===== config.mk =====
export PLATFORM = ihp-sg13g2
export DESIGN_NAME = id_ex_skid_stage
export DESIGN_NICKNAME = d
export VERILOG_FILES = /design/src/rtl/id_ex_skid_stage.sv
export SDC_FILE = /design/constraint.sdc
export NUM_CORES = 1
export LEC_CHECK = 0
export BUFFER_PORTS_ARGS = -buffer_cell sg13g2_buf_2
export CAP_MARGIN = 20
export CORE_MARGIN = 20
export CORE_UTILIZATION = 40
export CTS_CLUSTER_DIAMETER = 120
export DETAILED_ROUTE_END_ITERATION = 10
export GPL_TIMING_DRIVEN = 0
export PLACE_DENSITY_LB_ADDON = 0.3
export SLEW_MARGIN = 20
export SYNTH_ARGS = -nofsm -noshare
export SYNTH_HDL_FRONTEND = slang
export SYNTH_SLANG_ARGS = --single-unit

===== constraint.sdc =====
create_clock -name clk -period 2.9 [get_ports clk]
set_clock_uncertainty 0.15 [all_clocks]
set_input_delay 0.435 -clock clk [delete_from_list [all_inputs] [get_ports clk]]
set_output_delay 0.435 -clock clk [all_outputs]
set_load 0.1 [all_outputs]

===== src/rtl/id_ex_skid_stage.sv =====
// id_ex_skid_stage: ID->EX pipeline register with valid/ready handshake and a
// one-entry skid buffer. in_ready depends only on registered state, never on
// out_ready, so the stage breaks the combinational ready path back into decode.
// Optional feature macro: ID_EX_STALL_CNT_EN (adds a saturating stall counter).
//
// state | meaning
// ------+--------------------------------------------
// EMPTY | nothing held, out_valid=0, in_ready=1
// FULL  | main register live, skid empty
// SKID  | main and skid live, in_ready=0
module id_ex_skid_stage #(
   parameter int DATA_W = 71,
   parameter int CNT_W  = 16
) (
   input  logic              clk,
   input  logic              rstn,
   input  logic              flush,
   input  logic              in_valid,
   output logic              in_ready,
   input  logic [DATA_W-1:0] in_data,
   output logic              out_valid,
   input  logic              out_ready,
   output logic [DATA_W-1:0] out_data
`ifdef ID_EX_STALL_CNT_EN
   ,
   output logic [CNT_W-1:0]  stall_cnt
`endif
);

   // Encoding chosen so bit 0 is out_valid and bit 1 is skid_valid directly.
   typedef enum logic [1:0] {
      EMPTY = 2'b00,
      FULL  = 2'b01,
      SKID  = 2'b11
   } state_t;

   state_t            r_state;
   state_t            w_state_nxt;
   logic [DATA_W-1:0] r_out_data;
   logic [DATA_W-1:0] r_skid_data;
   logic              w_pop;
   logic              w_accept;
   logic              w_ld_main_in;
   logic              w_ld_main_skid;
   logic              w_ld_skid;

   assign out_valid = r_state[0];
   assign in_ready  = ~r_state[1];
   assign out_data  = r_out_data;
   assign w_pop     = r_state[0] & out_ready;
   assign w_accept  = in_valid & ~r_state[1];

   // State register.
   always_ff @(posedge clk or negedge rstn) begin
      if (!rstn) begin
         r_state <= EMPTY;
      end else begin
         r_state <= w_state_nxt;
      end
   end

   // Next state and register load enables; flush overrides every transition.
   always_comb begin
      w_state_nxt    = r_state;
      w_ld_main_in   = 1'b0;
      w_ld_main_skid = 1'b0;
      w_ld_skid      = 1'b0;
      if (flush) begin
         w_state_nxt = EMPTY;
      end else begin
         case (r_state)
            EMPTY: begin
               if (w_accept) begin
                  w_state_nxt  = FULL;
                  w_ld_main_in = 1'b1;
               end
            end
            FULL: begin
               if (w_pop && w_accept) begin
                  w_ld_main_in = 1'b1;
               end else if (w_pop) begin
                  w_state_nxt = EMPTY;
               end else if (w_accept) begin
                  w_state_nxt = SKID;
                  w_ld_skid   = 1'b1;
               end
            end
            SKID: begin
               if (w_pop) begin
                  w_state_nxt    = FULL;
                  w_ld_main_skid = 1'b1;
               end
            end
            default: w_state_nxt = EMPTY;
         endcase
      end
   end

   // Data registers; they keep their last value when not loaded.
   always_ff @(posedge clk or negedge rstn) begin
      if (!rstn) begin
         r_out_data  <= '0;
         r_skid_data <= '0;
      end else begin
         if (w_ld_main_in) begin
            r_out_data <= in_data;
         end else if (w_ld_main_skid) begin
            r_out_data <= r_skid_data;
         end
         if (w_ld_skid) begin
            r_skid_data <= in_data;
         end
      end
   end

`ifdef ID_EX_STALL_CNT_EN
   logic [CNT_W-1:0] r_stall_cnt;

   assign stall_cnt = r_stall_cnt;

   // Saturating count of back-pressured cycles; only reset clears it.
   always_ff @(posedge clk or negedge rstn) begin
      if (!rstn) begin
         r_stall_cnt <= '0;
      end else if (r_state[0] && !out_ready && (r_stall_cnt != '1)) begin
         r_stall_cnt <= r_stall_cnt + 1'b1;
      end
   end
`else
   // Counter width is only meaningful when the counter is built.
   logic w_unused_cnt_w;
   assign w_unused_cnt_w = (CNT_W > 0);
`endif

endmodule

==> results of run 1 <==
## per-stage QoR
step | hold slack [ps] | setup WS [ps] | cell area (um2) | power, uW | utilization (%)
finish | 79.5 | 918 | 15400 | 7210 | 52.3
CTS | 49.7 | 883 | 15400 | 7250 | 52.3
global route | 47.9 | 798 | 15400 | 7450 | 52.3
detailed placement | 136 | 686 | 13800 | 4870 | 46.9
global placement | 131 | 309 | 13300 | 4820 | 45.3
floorplan | 121 | 1470 | 12000 | 4480 | -
## cell families (layout without fill, tap and decap cells)
family / after synthesis / count (layout) / synth area share [%]
AO/OA/AOI/OAI: 142 / 142 / 13.2
multiplexers: 73 / 73 / 11.1
flip-flops: 144 / 144 / 58.9
buffers and inverters: 113 / 389 / 10.6
AND/OR/NAND/NOR: 80 / 80 / 6.29
## cell type report
cell class / count / area (um2) / area share (%)
buffer: 40 / 871 / 5.67
timing repair buffer: 211 / 1800 / 11.7
multi-input combinational: 295 / 3660 / 23.8
inverter: 73 / 397 / 2.59
sequential: 144 / 7050 / 45.9
clock buffer: 49 / 1500 / 9.79
clock inverter: 16 / 87.1 / 0.567
## worst max-delay path, delay by kind of cell (launching register included)
| kind | cells | cell delay [ps] |
|---|---|---|
| buf+inv | 5 | 1010 |
| flops | 1 | 240 |
| simple gates | 2 | 250 |
| compound gates | 2 | 180 |
## registers in the layout, indices dropped and copies added (netlist names)
signal       count
out_data        71
r_state          2
r_skid_data     71
## how the worst min path moves through the flow
stage,from,endpoint,slack (ps)
floorplan,r_skid_data[44],out_data[44],120
global placement,r_skid_data[58],out_data[58],130
detailed placement,out_data[58],out_data[58],140
CTS,flush,r_state[0],50
global route,flush,r_state[0],50
finish,flush,r_state[0],80
## report_power, final
group / internal, uW / switching (uW) / total, uW
combinational: 429 / 1020 / 1450
clock: 1650 / 715 / 2370
sequential: 3250 / 150 / 3400
## Yosys cell counts, drive strengths merged
library cell	n
buf	40
nand2	1
a22oi	70
or4	1
mux2	73
nand2b	71
nor2	1
o21ai	1
nand4	1
a21oi	71
inv	73
dfrbpq	144
nor2b	2
nor3	3
## layer usage
layer | global-route usage, % | vias up
Metal5 | 0 | -
Metal4 | 0.0689 | 0
Metal3 | 12.7 | 81
Metal2 | 18.8 | 2407
Metal1 | - | 2553
==> metrics.sh, run 1 <==
RESULT_OF_THE_RUN='finished, violations left'
FAILED_CHECKS='max-fanout violations'
INSERTED_CLOCK_BUFFERS=49
CELLS_ALONG_THE_CRITICAL_PATH='nor2b_2, or4_1, buf_4, buf_16, buf_1, buf_16, buf_1, a21oi_2, a22oi_1'
GRT_ANTENNA_BEFORE_REPAIR=0
WORST_SKEW_PAIR.LATE_LATENCY_PS=370
WORST_HOLD_PATH.NUM_CELLS=2
CTS.HOLD.BUFFERS_ADDED=0
SETUP_VIOLATIONS=0
CRITICAL_PATH_PEAK_FANOUT=8
DP.CELLS=763
GR-USAGE-ALL-LAYERS_PCT=7.74
YOSYSTOPAREACELL='dfrbpq_1'
MOST_FREQUENT_STANDARD_CELL_IN_THE_LAYOUT_EXCLUDING_FILL_AND_TAP_CELLS='buf_2'
SYNTHTOLAYOUTAREAGROWTH_PCT=28.3
ROUTED_VIA_DENSITY=6.09
HOLD_CLASS='input port to flop'
STARTPOINT='r_state[0]'
TRITONCTS_CLOCK_TREE='done'
WL_PER_CELL_UM=31.6
FIN_NETS=890
DR.PASS1.ITERS=4
WORST_R2R_STARTPOINT='r_state[0]'
SETUP.WORST_PATH.START_CLASS='flop'
NETLIST_AREA_UM2=12000
N_TAP_CELL=0
VIAS_IN_THE_FIRST_GLOBAL_ROUTE=5568
FP.DIEW_UM=213
WORSTPATHREQUIRED_PS=2980
GRT_FIRST_PASS_WIRELENGTH_UM=39900
VIA_COUNT=5041
SYN_AVG_CELL_AREA_UM2=21.7
COREAREA_UM2=29400
PORT_BUFFERS=148
HPWLAFTERDP_UM=20000
DRC=0
SETUP-TNS-FINAL_PS=0
VERTICAL_EXTENT_OF_THE_DIE_UM=213
DRV_FANOUT=1
IRDROPWORSTVDD_mV=2.97
GRT_MAX_DEGREE=17
CRIT_PATH_END='out_data[33]'
ACHIEVABLE-FREQUENCY_GHz=0.505
FIRST_ITER_VIOLATIONS=212
PATH_CLK_SLEW_PS=30
DRIVE_ABOVE_1_SHARE_PCT=32.7
MOST-COMMON-LAYOUT-CELLS='buf_2, dfrbpq_1, inv_1, mux2_1'
TIMING.MAX_SLEW.REL_SLACK_PCT=81.1
POST-ROUTE-PERIOD-UTIL_PCT=68.3
ROUTED-WL-METAL3_UM=12200
FF2FF_PATH_DEPTH=9
CTS_ROOT_BUFFER='buf_8'
WORSTSETUPPATHTYPE='flop to flop'
ANTENNA-DIODE-COUNT=0
POSTSYNTHREGISTERBITS=144
METAL4ROUTEDLENGTH_UM=513
START_UTIL_PCT=40.8
REPORT.FINAL.HOLD_VIOL_COUNT=0
SYNTH.AREA.TOP_CELLS='dfrbpq_1, mux2_1, a22oi_1, nand2b_1, a21oi_2'
SHARE_OF_THE_SYNTHESIZED_AREA_IN_THE_TOP_CELL_TYPE_PCT=58.9
POWER_DENSITY_nW_PER_UM2=469
P_LEAK_uW=1.01
CTS.HTREE.LEVELS=5
FF2FF_SETUP_SLACK_PS=920
WORSTMARGINPINSLEW_PS=474
CRITICAL_PATH.REG2REG.ENDPOINT='out_data[33]'
CRITICAL_PATH_S_LARGEST_STAGE_DELAY_PS=370
ROUTABILITYCONGESTION=0.548
FINALMAXSLEWVIOLATIONS=0
LAYOUT_MIN_CYCLE_TIME_PS=1980
DRT-TOTAL-WL_UM=26200
CTS.SINKS=144
SYNTH.LIB_CELLS_USED.DISTINCT=21
SEQ_AREA_FRAC_SYNTH_PCT=58.9
NUMBER_OF_CELLS_UPSIZED_OR_DOWNSIZED_AFTER_CTS=0
ROUTE.ANTENNA.REMAINING_NETS=0
GRT_SETUP_UNREPAIRED='no'
SLOWEST_STAGE='buf_1'
TOP_LAYER='Metal4'
YOSYS_WARNS=1
GRT_REMAINING_OVERFLOW=0
END_KIND='flop'
DESIGN.DIE.AREA_UM2=45400
ROUTEDLENGTHMETAL2_UM=13500
SYNTH.NET_COUNT=628
CTSLONGESTPATHBUFFERS=3
FP-ROW-COUNT=45
IO_PINS=149
MAX-CAP-VIOLATIONS=0
CRITPATHARRIVALTIME_PS=2060
SYN_INST=552
NFILLCELLS=1583
NUMBER_OF_CELLS_IN_THE_FINISHED_LAYOUT_APART_FROM_FILLERS=828
POSTCTSSETUPREPAIRBUFS=0
Power figures use the tool's default switching activity.
==> inputs of run 2 (changes only) <==
Clock period 2.9 ns to 1.8 ns, I/O delays scaled along.
==> metrics.sh, run 2 (same netlist as run 1, synthesis figures left out) <==
GR-USAGE-ALL-LAYERS_PCT=7.99  # +0.26 points
FIRST_ITER_VIOLATIONS=231  # +9.0%
DESIGN.DIE.AREA_UM2=45400  # unchanged
CTS.HTREE.LEVELS=5  # unchanged
DP_WORST_SETUP_SLACK_PS=-249  # -935 ps
FP-ROW-COUNT=45  # unchanged
METAL4ROUTEDLENGTH_UM=420  # -18%
GRT_MAX_DEGREE=17  # unchanged
CRITPATHARRIVALTIME_PS=1810  # -250 ps
DP.CELLS=763  # unchanged
VIA_COUNT=5340  # +5.9%
MOST-COMMON-LAYOUT-CELLS='buf_2, dfrbpq_1, inv_1, dlygate4sd3_1, mux2_1'
VERTICAL_EXTENT_OF_THE_DIE_UM=213  # unchanged
REPORT.FINAL.HOLD_VIOL_COUNT=0  # unchanged
PORT_BUFFERS=148  # unchanged
PLACEDINSTANCEAREA_UM2=13800  # unchanged
INSERTED_CLOCK_BUFFERS=49  # unchanged
WORSTPATHREQUIRED_PS=1890  # -1090 ps
N_TAP_CELL=0  # unchanged
POSTCTSSETUPREPAIRBUFS=0  # unchanged
SETUP_VIOLATIONS=0  # unchanged
WL_PER_CELL_UM=30.2  # -4.6%
TIMING.MAX_SLEW.REL_SLACK_PCT=89.8  # +8.7 points
DR.PASS1.ITERS=4  # unchanged
CTS_ROOT_BUFFER='buf_8'
IO_PINS=149  # unchanged
MULTI_INPUT_COMB_AREA_UM2=3660  # unchanged
POST-ROUTE-PERIOD-UTIL_PCT=96.0  # +28 points
CTSLONGESTPATHBUFFERS=3  # unchanged
ROUTE.ANTENNA.REMAINING_NETS=0  # unchanged
FINAL_AREA_UM2=16600  # +8.1%
ANTENNA-DIODE-COUNT=0  # unchanged
FF2FF_SETUP_SLACK_PS=70  # -850 ps
SYNTHTOLAYOUTAREAGROWTH_PCT=38.7
DRV_FANOUT=1  # unchanged
ROUTABILITYCONGESTION=0.548  # unchanged
POSTLAYOUTSETUPSLACKWORST_PS=72.8  # -845 ps
WORSTMARGINPINSLEW_PS=256  # -217 ps
CRITICAL_PATH.REG2REG.ENDPOINT='out_data[16]'
NUMBER_OF_CELLS_IN_THE_FINISHED_LAYOUT_APART_FROM_FILLERS=903  # +9.1%
DRC=0  # unchanged
HOLD_CLASS='flop to flop'
CRIT_PATH_END='out_data[16]'
LAYOUT_MIN_CYCLE_TIME_PS=1730  # -255 ps
DRIVE_ABOVE_1_SHARE_PCT=30.9  # -1.8 points
WORSTSETUPPATHTYPE='flop to flop'
VIAS_IN_THE_FIRST_GLOBAL_ROUTE=5924  # +6.4%
TRITONCTS_CLOCK_TREE='done'
GRT_SETUP_UNREPAIRED='no'
IRDROPWORSTVDD_mV=8.16  # +170%
POWER_DENSITY_nW_PER_UM2=707  # +51%
P_LEAK_uW=0.967  # -4.2%
FF_LATCH_AREA_UM2=7050  # unchanged
GRT_REMAINING_OVERFLOW=0  # unchanged
WORST_R2R_STARTPOINT='r_state[0]'
MOST_FREQUENT_STANDARD_CELL_IN_THE_LAYOUT_EXCLUDING_FILL_AND_TAP_CELLS='buf_2'
FF2FF_PATH_DEPTH=8  # -1
SETUP.WORST_PATH.START_CLASS='flop'
CTS.SINKS=144  # unchanged
GRT_ANTENNA_BEFORE_REPAIR=0  # unchanged
ROUTEDLENGTHMETAL2_UM=14500  # +7.2%
DRT-TOTAL-WL_UM=27300  # +4.1%
FINALMAXSLEWVIOLATIONS=0  # unchanged
NFILLCELLS=1469  # -7.2%
STARTPOINT='r_state[0]'
MAX-CAP-VIOLATIONS=0  # unchanged
PATH_CLK_SLEW_PS=30  # about the same
FP.DIEW_UM=213  # unchanged
TOP_LAYER='Metal5'
FAILED_CHECKS='max-fanout violations'
WORST_SKEW_PAIR.LATE_LATENCY_PS=370  # about the same
GRT_FIRST_PASS_WIRELENGTH_UM=41600  # +4.3%
HPWLAFTERDP_UM=20000  # unchanged
START_UTIL_PCT=40.8  # unchanged
ACHIEVABLE-FREQUENCY_GHz=0.579  # +15%
ROUTED-WL-METAL3_UM=12300  # +1.4%
END_KIND='flop'
RESULT_OF_THE_RUN='finished, violations left'
FIN_NETS=965  # +8.4%
COREAREA_UM2=29400  # unchanged
ROUTED_VIA_DENSITY=5.91  # -2.9%
CRITICAL_PATH_PEAK_FANOUT=8  # unchanged
==> run 2: how the worst min path moves through the flow <==
stage                     slack, ps            to            start  cells past startpoint
after floorplan                 120  out_data[44]  r_skid_data[44]                      2
after global placement          130  out_data[58]  r_skid_data[58]                      2
after detailed placement        140  out_data[58]     out_data[58]                      2
after CTS                       130   out_data[6]   r_skid_data[6]                      2
after global routing            160  out_data[12]  r_skid_data[12]                      2
final                           140  out_data[50]  r_skid_data[50]                      2
==> run 2: layout make-up <==
type,instances,area share [%]
Buffer,40,5.24
Clock buffer,49,9.06
Clock inverter,16,0.524
Inverter,73,2.39
Multi-Input combinational cell,295,22.0
Sequential cell,144,42.5
Timing Repair Buffer,286,18.3
==> run 2: timing repair <==
action,4_1_cts,5_1_grt
gates resized for setup,3,5
hold endpoints to repair,144,0
setup endpoints to repair,45,26
hold buffers,75,0
==> run 2: critical path, stage by stage (launching register included) <==
cell      delay (ps)
dfrbpq_1         250
nor2b_2          160
or4_1            100
buf_4            130
buf_16            90
buf_2            220
buf_4            180
buf_1            200
a22oi_1          120
==> run 2: power breakdown <==
part           total [uW]  internal (uW)  switching [uW]
Clock                3820           2660            1160
Combinational        2450            777            1670
Sequential           5470           5230             246
Total               11700           8660            3070
==> run 2: stage by stage <==
| stage | TNS [ps] | hold WS [ps] | power, uW | util [%] |
|---|---|---|---|---|
| global route | 0 | 157 | 12100 | 56.5 |
| floorplan | 0 | 121 | 7220 | - |
| global placement | -80860 | 131 | 7760 | 45.3 |
| detailed placement | -8010 | 136 | 7840 | 46.9 |
| finish | 0 | 144 | 11700 | 56.5 |
| CTS | 0 | 125 | 11800 | 56.5 |
==> run 2: metal layers <==
metal / up-vias / GRT usage, %
Metal1: 2696 / -
Metal2: 2557 / 19.9
Metal3: 85 / 12.8
Metal4: 2 / 0.118
Metal5: - / 0
==> inputs of run 3 (changes only) <==
Settings changed: CELL_PAD_IN_SITES_DETAIL_PLACEMENT set to 0, CELL_PAD_IN_SITES_GLOBAL_PLACEMENT set to 1.
==> metrics.sh, run 3 (same netlist as run 1, synthesis figures left out) <==
CELLINTERNALPOWER_uW=8670  # about the same
N_TAP_CELL=0  # unchanged
NUMBER_OF_CELLS_IN_THE_FINISHED_LAYOUT_APART_FROM_FILLERS=905  # +0.22%
DP.CELLS=765  # +0.26%
MAX-CAP-VIOLATIONS=0  # unchanged
ANTENNA-DIODE-COUNT=0  # unchanged
REPORT.FINAL.HOLD_VIOL_COUNT=0  # unchanged
POSTLAYOUTSETUPSLACKWORST_PS=126  # +53.0 ps
DESIGN.DIE.AREA_UM2=45400  # unchanged
POST-ROUTE-PERIOD-UTIL_PCT=93.0  # -2.9 points
MOST_FREQUENT_STANDARD_CELL_IN_THE_LAYOUT_EXCLUDING_FILL_AND_TAP_CELLS='buf_2'
CTS.SINKS=144  # unchanged
SWITCHING_SHARE_PCT=26.1  # -0.054 points
CTS.HTREE.LEVELS=5  # unchanged
WORST_SKEW_PAIR.LATE_LATENCY_PS=380  # about the same
ROUTED_VIA_DENSITY=5.83  # -1.5%
TOP_USAGE_LAYER='Metal2'
VIAS_IN_THE_FIRST_GLOBAL_ROUTE=5878  # -0.78%
COREAREA_UM2=29400  # unchanged
PORT_BUFFERS=148  # unchanged
IO_PINS=149  # unchanged
GRT_REMAINING_OVERFLOW=0  # unchanged
ROUTE.ANTENNA.REMAINING_NETS=0  # unchanged
FP.DIEW_UM=213  # unchanged
CRITICAL_PATH_PEAK_FANOUT=8  # unchanged
GRT_ANTENNA_BEFORE_REPAIR=0  # unchanged
HPWLAFTERDP_UM=20000  # about the same
VERTICAL_EXTENT_OF_THE_DIE_UM=213  # unchanged
FAILED_CHECKS='max-fanout violations'
DRV_FANOUT=1  # unchanged
SLOWEST_STAGE='dlygate4sd3_1'
ROUTABILITYCONGESTION=0.527  # -3.8%
SETUP_VIOLATIONS=0  # unchanged
WORSTMARGINPINSLEW_PS=273  # +17.0 ps
DRT-TOTAL-WL_UM=26700  # -2.0%
STARTPOINT='flush'
TIMING.MAX_SLEW.REL_SLACK_PCT=89.1  # -0.68 points
MULTI_INPUT_COMB_AREA_UM2=3660  # unchanged
GRT_SETUP_UNREPAIRED='no'
ACHIEVABLE-FREQUENCY_GHz=0.597  # +3.2%
GRT_USE_METAL4_PCT=0  # -0.12 points
CELLS_ALONG_THE_CRITICAL_PATH='dlygate4sd3_1, buf_2, nor3_2, buf_8, buf_16, buf_2, buf_8, buf_1, a21oi_1, a22oi_1'
CRITPATHARRIVALTIME_PS=1760  # -50 ps
FF_LATCH_AREA_UM2=7050  # unchanged
POWER.SHARE.SEQUENTIAL_PCT=46.6  # about the same
GRT.METAL2_USAGE_PCT=19.8  # -0.079 points
GR-USAGE-ALL-LAYERS_PCT=7.91  # -0.088 points
DP_WORST_SETUP_SLACK_PS=-245  # +3.40 ps
WL_PER_CELL_UM=29.5  # -2.2%
SETUP.WORST_PATH.START_CLASS='input port'
COMB_POWER_SHARE_PCT=20.7  # -0.2 points
HOLD_CLASS='flop to flop'
HOLD_PATH.STARTPOINT='r_skid_data[65]'
LAYOUT_MIN_CYCLE_TIME_PS=1670  # -53.0 ps
CTSLONGESTPATHBUFFERS=3  # unchanged
USE_METAL3_PCT=12.6  # -0.16 points
DRIVE_ABOVE_1_SHARE_PCT=30.8  # -0.068 points
FIN_NETS=967  # +0.21%
SYNTHTOLAYOUTAREAGROWTH_PCT=38.8
TRITONCTS_CLOCK_TREE='done'
DR.PASS1.ITERS=6  # +2
WORST_R2R_STARTPOINT='r_state[1]'
TOTALPOWERFINAL_uW=11700  # about the same
GRT_FIRST_PASS_WIRELENGTH_UM=41000  # -1.5%
WORSTSETUPPATHTYPE='input port to flop'
WORSTPATHREQUIRED_PS=1890  # about the same
CTS_ROOT_BUFFER='buf_8'
INSERTED_CLOCK_BUFFERS=49  # unchanged
FP-ROW-COUNT=45  # unchanged
CRITICAL_PATH_S_LARGEST_STAGE_DELAY_PS=370  # +120 ps
VIA_COUNT=5273  # -1.3%
CLOCK_POWER_SHARE_PCT=32.6  # about the same
END_KIND='flop'
GRT_MAX_DEGREE=17  # unchanged
IRDROPWORSTVDD_mV=7.22  # -11%
POWER.SWITCHING_uW=3060  # -0.26%
FIRST_ITER_VIOLATIONS=230  # -0.43%
FINALMAXSLEWVIOLATIONS=0  # unchanged
P_LEAK_uW=0.952  # -1.5%
MOST-COMMON-LAYOUT-CELLS='buf_2, dfrbpq_1, inv_1, dlygate4sd3_1, mux2_1'
RESULT_OF_THE_RUN='finished, violations left'
START_UTIL_PCT=40.8  # unchanged
POST-ROUTE-UTIL_PCT=56.6  # +0.068 points
NFILLCELLS=1544  # +5.1%
POSTCTSSETUPREPAIRBUFS=0  # unchanged
DRC=0  # unchanged
PATH_CLK_SLEW_PS=30  # about the same
POWER_DENSITY_nW_PER_UM2=705  # -0.17%
==> run 3: stage by stage <==
| stage | hold slack, ps | cell area, um2 | TNS (ps) |
|---|---|---|---|
| after floorplan | 121 | 12000 | 0 |
| after global placement | 131 | 13300 | -81200 |
| after detailed placement | 137 | 13800 | -8180 |
| after CTS | 131 | 16600 | 0 |
| after global routing | 154 | 16600 | 0 |
| final | 143 | 16600 | 0 |
==> run 3: worst max-delay path: cells and delay by family <==
family                 cells  cell delay, ps
and+or+nand+nor            1             120
buffers and inverters      7            1160
AOI/OAI and AO/OA          2             200
==> run 3: cell type report <==
type,count,share of cell area [%]
Multi-Input combinational cell,295,22.0
Clock inverter,16,0.524
Timing Repair Buffer,288,18.4
Buffer,40,5.24
Clock buffer,49,9.05
Sequential cell,144,42.4
Inverter,73,2.39
==> run 3: path summary, 6_finish.rpt <==
| path | slack [ps] | end | cells after the start |
|---|---|---|---|
| max in group asynchronous | 840 | out_data[46] | 4 |
| setup reg to reg | 160 | out_data[6] | 9 |
| setup / recovery | 130 | out_data[6] | 10 |
| min in group asynchronous | 260 | r_skid_data[17] | 3 |
| hold / removal | 140 | out_data[65] | 2 |
| hold reg to reg | 140 | out_data[65] | 2 |
==> run 3: power groups by stage <==
| stage | logic, uW | registers (uW) | clock network [uW] |
|---|---|---|---|
| 2_1_floorplan | 658 | 6560 | 0 |
| 3_3_place_gp | 2270 | 5500 | 0 |
| 3_5_place_dp | 2330 | 5500 | 0 |
| 4_1_cts | 2450 | 5470 | 3860 |
| 5_1_grt | 2570 | 5530 | 4020 |
| 6_report | 2430 | 5470 | 3830 |
==> run 3: what timing repair did <==
item | in CTS | in global routing
setup endpoints to repair | 50 | 24
pin swaps | 0 | 0
hold endpoints to repair | 144 | 0
resized for setup | 3 | 6
hold buffers | 75 | 0
==> run 3: metal layers <==
metal	vias up	wire length, um
Metal1	2711	-
Metal2	2528	14600
Metal3	34	12000
Metal4	0	160
Metal5	-	0
